--- config.mk ---
export PLATFORM = ihp-sg13g2
export DESIGN_NAME = cpu_dma_engine_flat
export DESIGN_NICKNAME = d
export VERILOG_FILES = /design/src/rtl/cpu_dma_engine_if.sv /design/src/rtl/cpu_dma_engine.sv /design/src/flat_wrapper.sv
export SDC_FILE = /design/constraint.sdc
export NUM_CORES = 1
export LEC_CHECK = 0
export BUFFER_PORTS_ARGS = -buffer_cell sg13g2_buf_1
export CAP_MARGIN = 20
export CORE_MARGIN = 20
export CORE_UTILIZATION = 40
export CTS_BUF_LIST = sg13g2_buf_4
export DETAILED_ROUTE_END_ITERATION = 10
export HOLD_SLACK_MARGIN = 0.1
export PLACE_DENSITY = 0.59
export SKIP_CTS_REPAIR_TIMING = 1
export SYNTH_ARGS = -nofsm -noshare
export SYNTH_HDL_FRONTEND = slang
export SYNTH_SLANG_ARGS = --single-unit
--- constraint.sdc ---
create_clock -name clk -period 4.4 [get_ports clk]
set_clock_uncertainty 0.1 [all_clocks]
set_input_delay 0.44 -clock clk [delete_from_list [all_inputs] [get_ports clk]]
set_output_delay 0.44 -clock clk [all_outputs]
set_load 0.01 [all_outputs]
--- src/rtl/cpu_dma_engine_if.sv ---
// cpu_dma_engine_if: shared data-memory port plus bus request/grant handshake
interface cpu_dma_engine_if;
  logic        bus_req;
  logic        bus_gnt;
  logic        MemRd;
  logic        MemWr;
  logic [31:0] Addr;
  logic [31:0] WriteData;
  logic [31:0] ReadData;
  modport master (output bus_req, MemRd, MemWr, Addr, WriteData, input bus_gnt, ReadData);
  modport slave (input bus_req, MemRd, MemWr, Addr, WriteData, output bus_gnt, ReadData);
endinterface

--- src/rtl/cpu_dma_engine.sv ---
// cpu_dma_engine: block copy/fill bus initiator sharing the data-memory port via req/gnt
module cpu_dma_engine #(
  parameter int LEN_W = 8
) (
  input  logic             clk,
  input  logic             reset,
  input  logic             start,
  input  logic             mode,
  input  logic [31:0]      src_addr,
  input  logic [31:0]      dst_addr,
  input  logic [LEN_W-1:0] len,
  input  logic [31:0]      fill_data,
  cpu_dma_engine_if.master bus,
  output logic             busy,
  output logic             done,
  output logic             err
);
  typedef enum logic [2:0] {IDLE, REQ, READ, WRITE, DONE} state_t;
  state_t           state_q, state_d;
  logic             mode_q, mode_d, err_q, err_d, rd, wr;
  logic [31:0]      src_q, src_d, dst_q, dst_d, buf_q, buf_d, fill_q, fill_d, addr, wdata;
  logic [LEN_W-1:0] cnt_q, cnt_d;
  always_ff @(posedge clk or posedge reset) begin
    if (reset) begin
      state_q <= IDLE;
      mode_q  <= 1'b0;
      err_q   <= 1'b0;
      src_q   <= '0;
      dst_q   <= '0;
      buf_q   <= '0;
      fill_q  <= '0;
      cnt_q   <= '0;
    end else begin
      state_q <= state_d;
      mode_q  <= mode_d;
      err_q   <= err_d;
      src_q   <= src_d;
      dst_q   <= dst_d;
      buf_q   <= buf_d;
      fill_q  <= fill_d;
      cnt_q   <= cnt_d;
    end
  end
  always_comb begin
    state_d = state_q;
    mode_d  = mode_q;
    err_d   = 1'b0;
    src_d   = src_q;
    dst_d   = dst_q;
    buf_d   = buf_q;
    fill_d  = fill_q;
    cnt_d   = cnt_q;
    rd      = 1'b0;
    wr      = 1'b0;
    addr    = '0;
    wdata   = '0;
    case (state_q)
      IDLE: if (start) begin
        mode_d = mode;
        src_d  = src_addr;
        dst_d  = dst_addr;
        cnt_d  = len;
        fill_d = fill_data;
        if (dst_addr[1:0] != 2'b0 || (!mode && src_addr[1:0] != 2'b0)) err_d = 1'b1;
        else state_d = (len == '0) ? DONE : REQ;
      end
      REQ: if (bus.bus_gnt) state_d = mode_q ? WRITE : READ;
      READ: if (bus.bus_gnt) begin
        rd      = 1'b1;
        addr    = src_q;
        buf_d   = bus.ReadData;
        state_d = WRITE;
      end
      WRITE: if (bus.bus_gnt) begin
        wr      = 1'b1;
        addr    = dst_q;
        wdata   = mode_q ? fill_q : buf_q;
        dst_d   = dst_q + 32'd4;
        src_d   = mode_q ? src_q : src_q + 32'd4;
        cnt_d   = cnt_q - 1'b1;
        state_d = (cnt_q == LEN_W'(1)) ? DONE : (mode_q ? WRITE : READ);
      end
      DONE: state_d = IDLE;
      default: state_d = IDLE;
    endcase
  end
  assign bus.bus_req   = state_q == REQ || state_q == READ || state_q == WRITE;
  assign bus.MemRd     = rd;
  assign bus.MemWr     = wr;
  assign bus.Addr      = addr;
  assign bus.WriteData = wdata;
  assign busy          = state_q != IDLE;
  assign done          = state_q == DONE;
  assign err           = err_q;
endmodule
--- src/flat_wrapper.sv ---
// flat-port wrapper written by rule: the top's interface ports become plain ports
module cpu_dma_engine_flat 
#(
  parameter int LEN_W = 8
)
  (clk, reset, start, mode, src_addr, dst_addr, len, fill_data, busy, done, err, bus_bus_req, bus_MemRd, bus_MemWr, bus_Addr, bus_WriteData, bus_bus_gnt, bus_ReadData);
  cpu_dma_engine_if bus_i ();
  input  logic clk;
  input  logic reset;
  input  logic start;
  input  logic mode;
  input  logic [31:0] src_addr;
  input  logic [31:0] dst_addr;
  input  logic [LEN_W-1:0] len;
  input  logic [31:0] fill_data;
  output logic busy;
  output logic done;
  output logic err;
  output wire logic [$bits(bus_i.bus_req)-1:0] bus_bus_req;
  output wire logic [$bits(bus_i.MemRd)-1:0] bus_MemRd;
  output wire logic [$bits(bus_i.MemWr)-1:0] bus_MemWr;
  output wire logic [$bits(bus_i.Addr)-1:0] bus_Addr;
  output wire logic [$bits(bus_i.WriteData)-1:0] bus_WriteData;
  input wire logic [$bits(bus_i.bus_gnt)-1:0] bus_bus_gnt;
  input wire logic [$bits(bus_i.ReadData)-1:0] bus_ReadData;
  assign bus_bus_req = bus_i.bus_req;
  assign bus_MemRd = bus_i.MemRd;
  assign bus_MemWr = bus_i.MemWr;
  assign bus_Addr = bus_i.Addr;
  assign bus_WriteData = bus_i.WriteData;
  assign bus_i.bus_gnt = bus_bus_gnt;
  assign bus_i.ReadData = bus_ReadData;
  cpu_dma_engine #(.LEN_W(LEN_W)) u_core (.clk(clk), .reset(reset), .start(start), .mode(mode), .src_addr(src_addr), .dst_addr(dst_addr), .len(len), .fill_data(fill_data), .bus(bus_i), .busy(busy), .done(done), .err(err));
endmodule
==> results of run 1 <==
==> through the flow <==
stage	total power [mW]	util, %
finish	5.47	48.0
global route	5.80	48.0
CTS	5.46	46.8
detailed placement	4.68	44.7
global placement	4.67	44.7
floorplan	4.22	-
==> layout by cell type, fill, tap and decap left out, types with 20 or more instances in the layout <==
master	synthesis	layout
buf_1	50	316
dfrbpq_1	141	141
a21oi_1	86	86
nor2_1	82	82
inv_1	65	78
o21ai_1	77	77
mux2_1	69	69
a22oi_1	59	59
buf_4	2	49
nor2b_1	36	36
nand3_1	31	31
dlygate4sd3_1	0	26
nand2_1	25	25
nand4_1	23	23
and2_1	22	22
nor3_1	22	22
nand2b_1	20	20
==> layer usage <==
layer | wire length (um) | GRT usage (%) | up-vias
Metal5 | 0 | 0 | -
Metal2 | 18600 | 21.4 | 3548
Metal1 | - | - | 4010
Metal3 | 18100 | 15.2 | 139
Metal4 | 1060 | 0.297 | 0
==> power by group through the flow <==
stage	Combinational, mW	Clock [mW]	Sequential (mW)
floorplan	1.43	0	2.79
global placement	1.68	0	2.99
detailed placement	1.69	0	2.99
CTS	1.70	0.780	2.98
global route	1.92	0.841	3.04
finish	1.72	0.774	2.98
==> worst paths after layout <==
path,end,slack (ns),startpoint,depth (start not counted)
max,bus_Addr[3],1.76,u_core.state_q[0],11
min reg2reg,u_core.src_q[20],0.21,u_core.src_q[20],2
min in group asynchronous,u_core.cnt_q[2],0.25,reset,2
max in group asynchronous,u_core.src_q[27],2.95,reset,6
min,u_core.buf_q[22],0.13,bus_ReadData[22],2
max reg2reg,u_core.dst_q[11],2.32,u_core.state_q[0],10
==> cells in the mapped netlist (2+ instances only) <==
master and n:
or3_1 6, mux2_1 69, nand3_1 31, a21oi_1 86
nand2b_1 20, a22oi_1 59, o21ai_1 77, and2_1 22
buf_8 11, nor3_1 22, a221oi_1 12, nor2b_1 36
buf_1 50, nor4_2 6, nor4_1 12, nand4_1 23
buf_4 2, and3_1 6, nor3_2 3, nand2_2 3
a21o_1 14, dfrbpq_1 141, or4_1 5, nor2_1 82
buf_2 31, inv_1 65, and4_1 8, or2_1 9
nand2_1 25
==> area by class of cell <==
type | count | area share [%]
Clock buffer | 49 | 4.07
Clock inverter | 13 | 0.404
Inverter | 65 | 2.02
Multi-Input combinational cell | 638 | 38.5
Sequential cell | 141 | 39.5
Timing Repair Buffer | 342 | 15.5
==> sequential cells by signal (all words and copies together), names as in the netlist <==
name	flops
u_core.buf_q	32
u_core.cnt_q	8
u_core.dst_q	32
u_core.err	1
u_core.fill_q	32
u_core.mode_q	1
u_core.src_q	32
u_core.state_q	3
==> cell families (layout without fill, tap and decap cells) <==
kind of cell | after synthesis | in the layout | share of synthesized area (%)
muxes | 69 | 69 | 8.39
AOI/OAI and AO/OA | 249 | 249 | 16.7
buffers and inverters | 159 | 469 | 8.62
and+or+nand+nor | 320 | 320 | 20.1
DFF | 141 | 141 | 46.3
==> impl_metrics.tcl, run 1 <==
set metrics [dict create \
    status "finished, violations left" \
    violations "fanout limit" \
    rsz0062_at_grt "false" \
    crit_fanout 7 \
    switching_share_pct 31.0 \
    yosys_warnings 1 \
    clk_latency_ns 0.39 \
    io_pins 211 \
    grt_overflow 0 \
    port_buffers 210 \
    tns_ns 0 \
    design_area_mm2 0.0175 \
    slew_violations 0 \
    p_int_mw 3.77 \
    die_area_mm2 0.0544 \
    pwr-share-comb_pct 31.4 \
    slew_headroom_pct 81.6 \
    fp-row-count 50 \
    fin_hold_ws_ns 0.131 \
    leakage_nw 1260 \
    drc 0 \
    dr.pass1.iters 4 \
    final-seq-area_mm2 0.00691 \
    cts_inserted_buffers 49 \
    numClockSinks 141 \
    slowest_delay_ns 0.22 \
    netlist.area_leader.share_pct 46.3 \
    nFillCells 2181 \
    avgSynthCellArea_um2 15.9 \
    p_per_area_mw_per_mm2 313 \
    setup.worst_path.class "reg -> out" \
    timing.final.hold_violations 0 \
    critPathTopFamily "buffers and inverters" \
    vias 7697 \
    cp_slowest_cell "dfrbpq_1" \
    viasPerCell 6.17 \
    grt_start_max_net_pins 17 \
    cp.arrival_ns 2.10 \
    die_w_um 233 \
    synth_cell_types 31 \
    num_tap_cells 0 \
    cp.required_ns 3.86 \
    nets 1378 \
    htreeDepth 5 \
    post_drt_wl_per_cell_um 30.3 \
    dp_cells 1160 \
    drt_wl_total_um 37800 \
    setup_violations 0 \
    stdcell_count 1248 \
    pre_cts_slack_ns 2.02 \
    core_mm2 0.0365 \
    pwr-share-clk_pct 14.2 \
    antenna_left 0 \
    netlist_area_mm2 0.0149 \
    drt_iter0_drc 301 \
    path_clk_slew_ns 0.04 \
    fin_ws_ns 1.76 \
    drv_cap 0 \
    cpMostUsedCell "buf_1" \
    synthesis.nets 1079 \
    grt_pass1_vias 8000 \
    drive_gt1_share_pct 5.05 \
    multi_input_area_mm2 0.00673 \
    ir_drop_mv 6.52 \
    period_needed_ns 2.64 \
    grt_pass1_wl_um 56700 \
    antenna_found_initial 0 \
    worstPathCellList "buf_1 > and2_1 > nand2_1 > inv_1 > buf_1 > buf_1 > buf_1 > buf_1 > a22oi_1 > inv_1 > buf_1" \
    yosys_most_used_dff "dfrbpq_1" \
    cts_tree "done" \
    drv_fanout 1 \
    placed_area_mm2 0.0163 \
    syn2layout_area_growth_pct 17.2 \
    cts_buffer_depth 3 \
    dp_hpwl_um 29900 \
    synth_seq_area_share_pct 46.3 \
    synth-seq-cells 141 \
    p_sw_mw 1.69 \
    fmax_ghz 0.379 \
    worst_setup_path_start_kind "flop" \
    start_util_pct 40.9 \
    insertedDiodeCount 0 \
    yosys.area.top_type "dfrbpq_1" \
    syn_inst 938 \
    synth.area.top_cells "dfrbpq_1 (46%), mux2_1 (8.4%), a21oi_1 (5.2%)" \
    p_seq_share_pct 54.5 \
    die_h_um 233 \
    period_share_pct 59.9 \
    cp-end-kind "output port" \
    gp_congestion 0.585 \
    grtUsageTotal_pct 9.08 \
    cp_num_buf_inv 8 \
    root_buffer "buf_4" \
    hold_class "in -> reg" \
    worst_slew_pin_slew_ns 0.460 \
]
No activity file was read; power rests on OpenSTA's default activity.
==> run 2, diff against run 1 <==
==> constraint.sdc (replaced) <==
create_clock -name clk -period 2.72 [get_ports clk]
set_clock_uncertainty 0.1 [all_clocks]
set_input_delay 0.272 -clock clk [delete_from_list [all_inputs] [get_ports clk]]
set_output_delay 0.272 -clock clk [all_outputs]
set_load 0.01 [all_outputs]
==> run 2 against run 1 <==
Effect of this change: the flow still finishes with violations (fanout limit); critical path depth decreased by 2; worst setup slack worse by 1.5 ns; final cell count is 9.1% higher; count of clock-buffer cells in the layout did not move; clock power increased by 60%; critical path type unchanged; critical endpoint is now bus_Addr[30]; largest cell class unchanged.
==> impl_metrics.tcl, run 2 (synthesized netlist as in run 1, its figures left out) <==
set metrics [dict create \
    slew_headroom_pct 82.4 \
    insertedDiodeCount 0 \
    cts_tree "done" \
    start_util_pct 40.9 \
    tns_ns 0 \
    vias 8177 \
    fp-row-count 50 \
    period_share_pct 88.9 \
    numClockSinks 141 \
    nFillCells 2038 \
    antenna_left 0 \
    die_area_mm2 0.0544 \
    r2r_setup_slack_ns 0.84 \
    post_drt_wl_per_cell_um 29.4 \
    r2r-end "u_core.src_q[5]" \
    antenna_found_initial 0 \
    setup_violations 0 \
    clk_latency_ns 0.39 \
    stdcell_count 1361 \
    nets 1491 \
    crit_fanout 8 \
    drv_cap 0 \
    multi_input_area_mm2 0.00673 \
    grt_start_max_net_pins 17 \
    placed_area_mm2 0.0163 \
    drt_iter0_drc 441 \
    slew_violations 0 \
    grt_overflow 0 \
    violations "fanout limit" \
    drv_fanout 1 \
    gp_congestion 0.583 \
    cp_slowest_cell "nand2_1" \
    worst_slew_pin_slew_ns 0.441 \
    cp.required_ns 2.35 \
    cts_buffer_depth 3 \
    rsz0062_at_grt "false" \
    holdPathStages 4 \
    setup.worst_path.class "reg -> out" \
    hold_start "dst_addr[19]" \
    drive_gt1_share_pct 5.00 \
    worstPathCellList "buf_1 > and2_1 > nand2_1 > inv_1 > buf_1 > buf_1 > a22oi_1 > inv_1 > buf_1" \
    dp_cells 1162 \
    drt_wl_total_um 40000 \
    worst_setup_path_start_kind "flop" \
    viasPerCell 6.01 \
    die_h_um 233 \
    design_area_mm2 0.0193 \
    path_clk_slew_ns 0.04 \
    cp-end-kind "output port" \
    cpMostUsedCell "buf_1" \
    cts_inserted_buffers 49 \
    final_util_pct 53.0 \
    die_w_um 233 \
    finalPower_mw 8.96 \
    grt_pass1_wl_um 57800 \
    root_buffer "buf_4" \
    holdPathEnd "u_core.dst_q[19]" \
    p_per_area_mw_per_mm2 463 \
    dr.pass1.iters 4 \
    num_tap_cells 0 \
    final_common_cell "buf_1" \
    drc 0 \
    ir_drop_mv 5.92 \
    period_needed_ns 2.42 \
    core_mm2 0.0365 \
    final-seq-area_mm2 0.00691 \
    slowest_delay_ns 0.27 \
    htreeDepth 5 \
    fmax_ghz 0.414 \
    timing.final.hold_violations 0 \
    port_buffers 210 \
    grtUsageTotal_pct 9.20 \
    io_pins 211 \
    cp.arrival_ns 2.04 \
    syn2layout_area_growth_pct 29.5 \
    dp_hpwl_um 30200 \
    status "finished, violations left" \
    hold_class "in -> reg" \
    grt_pass1_vias 8082 \
    leakage_nw 1190 \
    r2r_cells 9 \
    final_cell_mix "buf_1 (314), dfrbpq_1 (141), dlygate4sd3_1 (137), a21oi_1 (86), nor2_1 (82)" \
    r2r-start "u_core.state_q[0]" \
]
run 2: cell count changes in the layout (fill, tap and decap cells not counted), sizes merged:
| cell | previous run | this run |
|---|---|---|
| dlygate4sd3 | 26 | 137 |
| buf | 365 | 367 |
run 2: power breakdown:
part,switching (mW),internal (mW)
sequential,0.618,4.19
combinational,1.57,1.33
clock,0.571,0.672
run 2: metal layers:
layer / part of all wire (%) / GRT usage [%] / wire length [um]
Metal5: 0 / 0 / 0
Metal4: 1.9 / 0 / 778
Metal3: 47 / 16.0 / 18800
Metal2: 51 / 21.3 / 20400
run 2: worst max path at each step:
stage / from / slack [ns] / to
4_1_cts: u_core.state_q[0] / 0.27 / bus_Addr[26]
2_1_floorplan: reset / 0.91 / u_core.buf_q[0]
6_report: u_core.state_q[0] / 0.30 / bus_Addr[30]
3_3_place_gp: bus_bus_gnt / 0.71 / bus_Addr[29]
3_5_place_dp: bus_bus_gnt / 0.66 / bus_Addr[26]
5_1_grt: u_core.state_q[0] / 0.05 / bus_Addr[30]
run 2: critical path, delay by kind of cell (launching register included):
kind | cells | cell delay [ns]
flip-flops | 1 | 0.20
AND/OR/NAND/NOR | 2 | 0.41
buffers and inverters | 6 | 0.93
AO/OA/AOI/OAI | 1 | 0.10
run 2: through the flow:
step	hold slack, ns	worst slack [ns]
2_1_floorplan	0.172	0.911
3_3_place_gp	0.203	0.710
3_5_place_dp	0.204	0.664
4_1_cts	-0.0625	0.265
5_1_grt	0.102	0.0470
6_report	0.134	0.303
run 2: cell type report:
| class | instances | share of cell area, % |
|---|---|---|
| repair buffers | 455 | 23.5 |
| clock buffers | 49 | 3.68 |
| multi-input cells | 638 | 34.8 |
| clock inverters | 13 | 0.366 |
| inverters | 65 | 1.84 |
| flip-flops and latches | 141 | 35.7 |
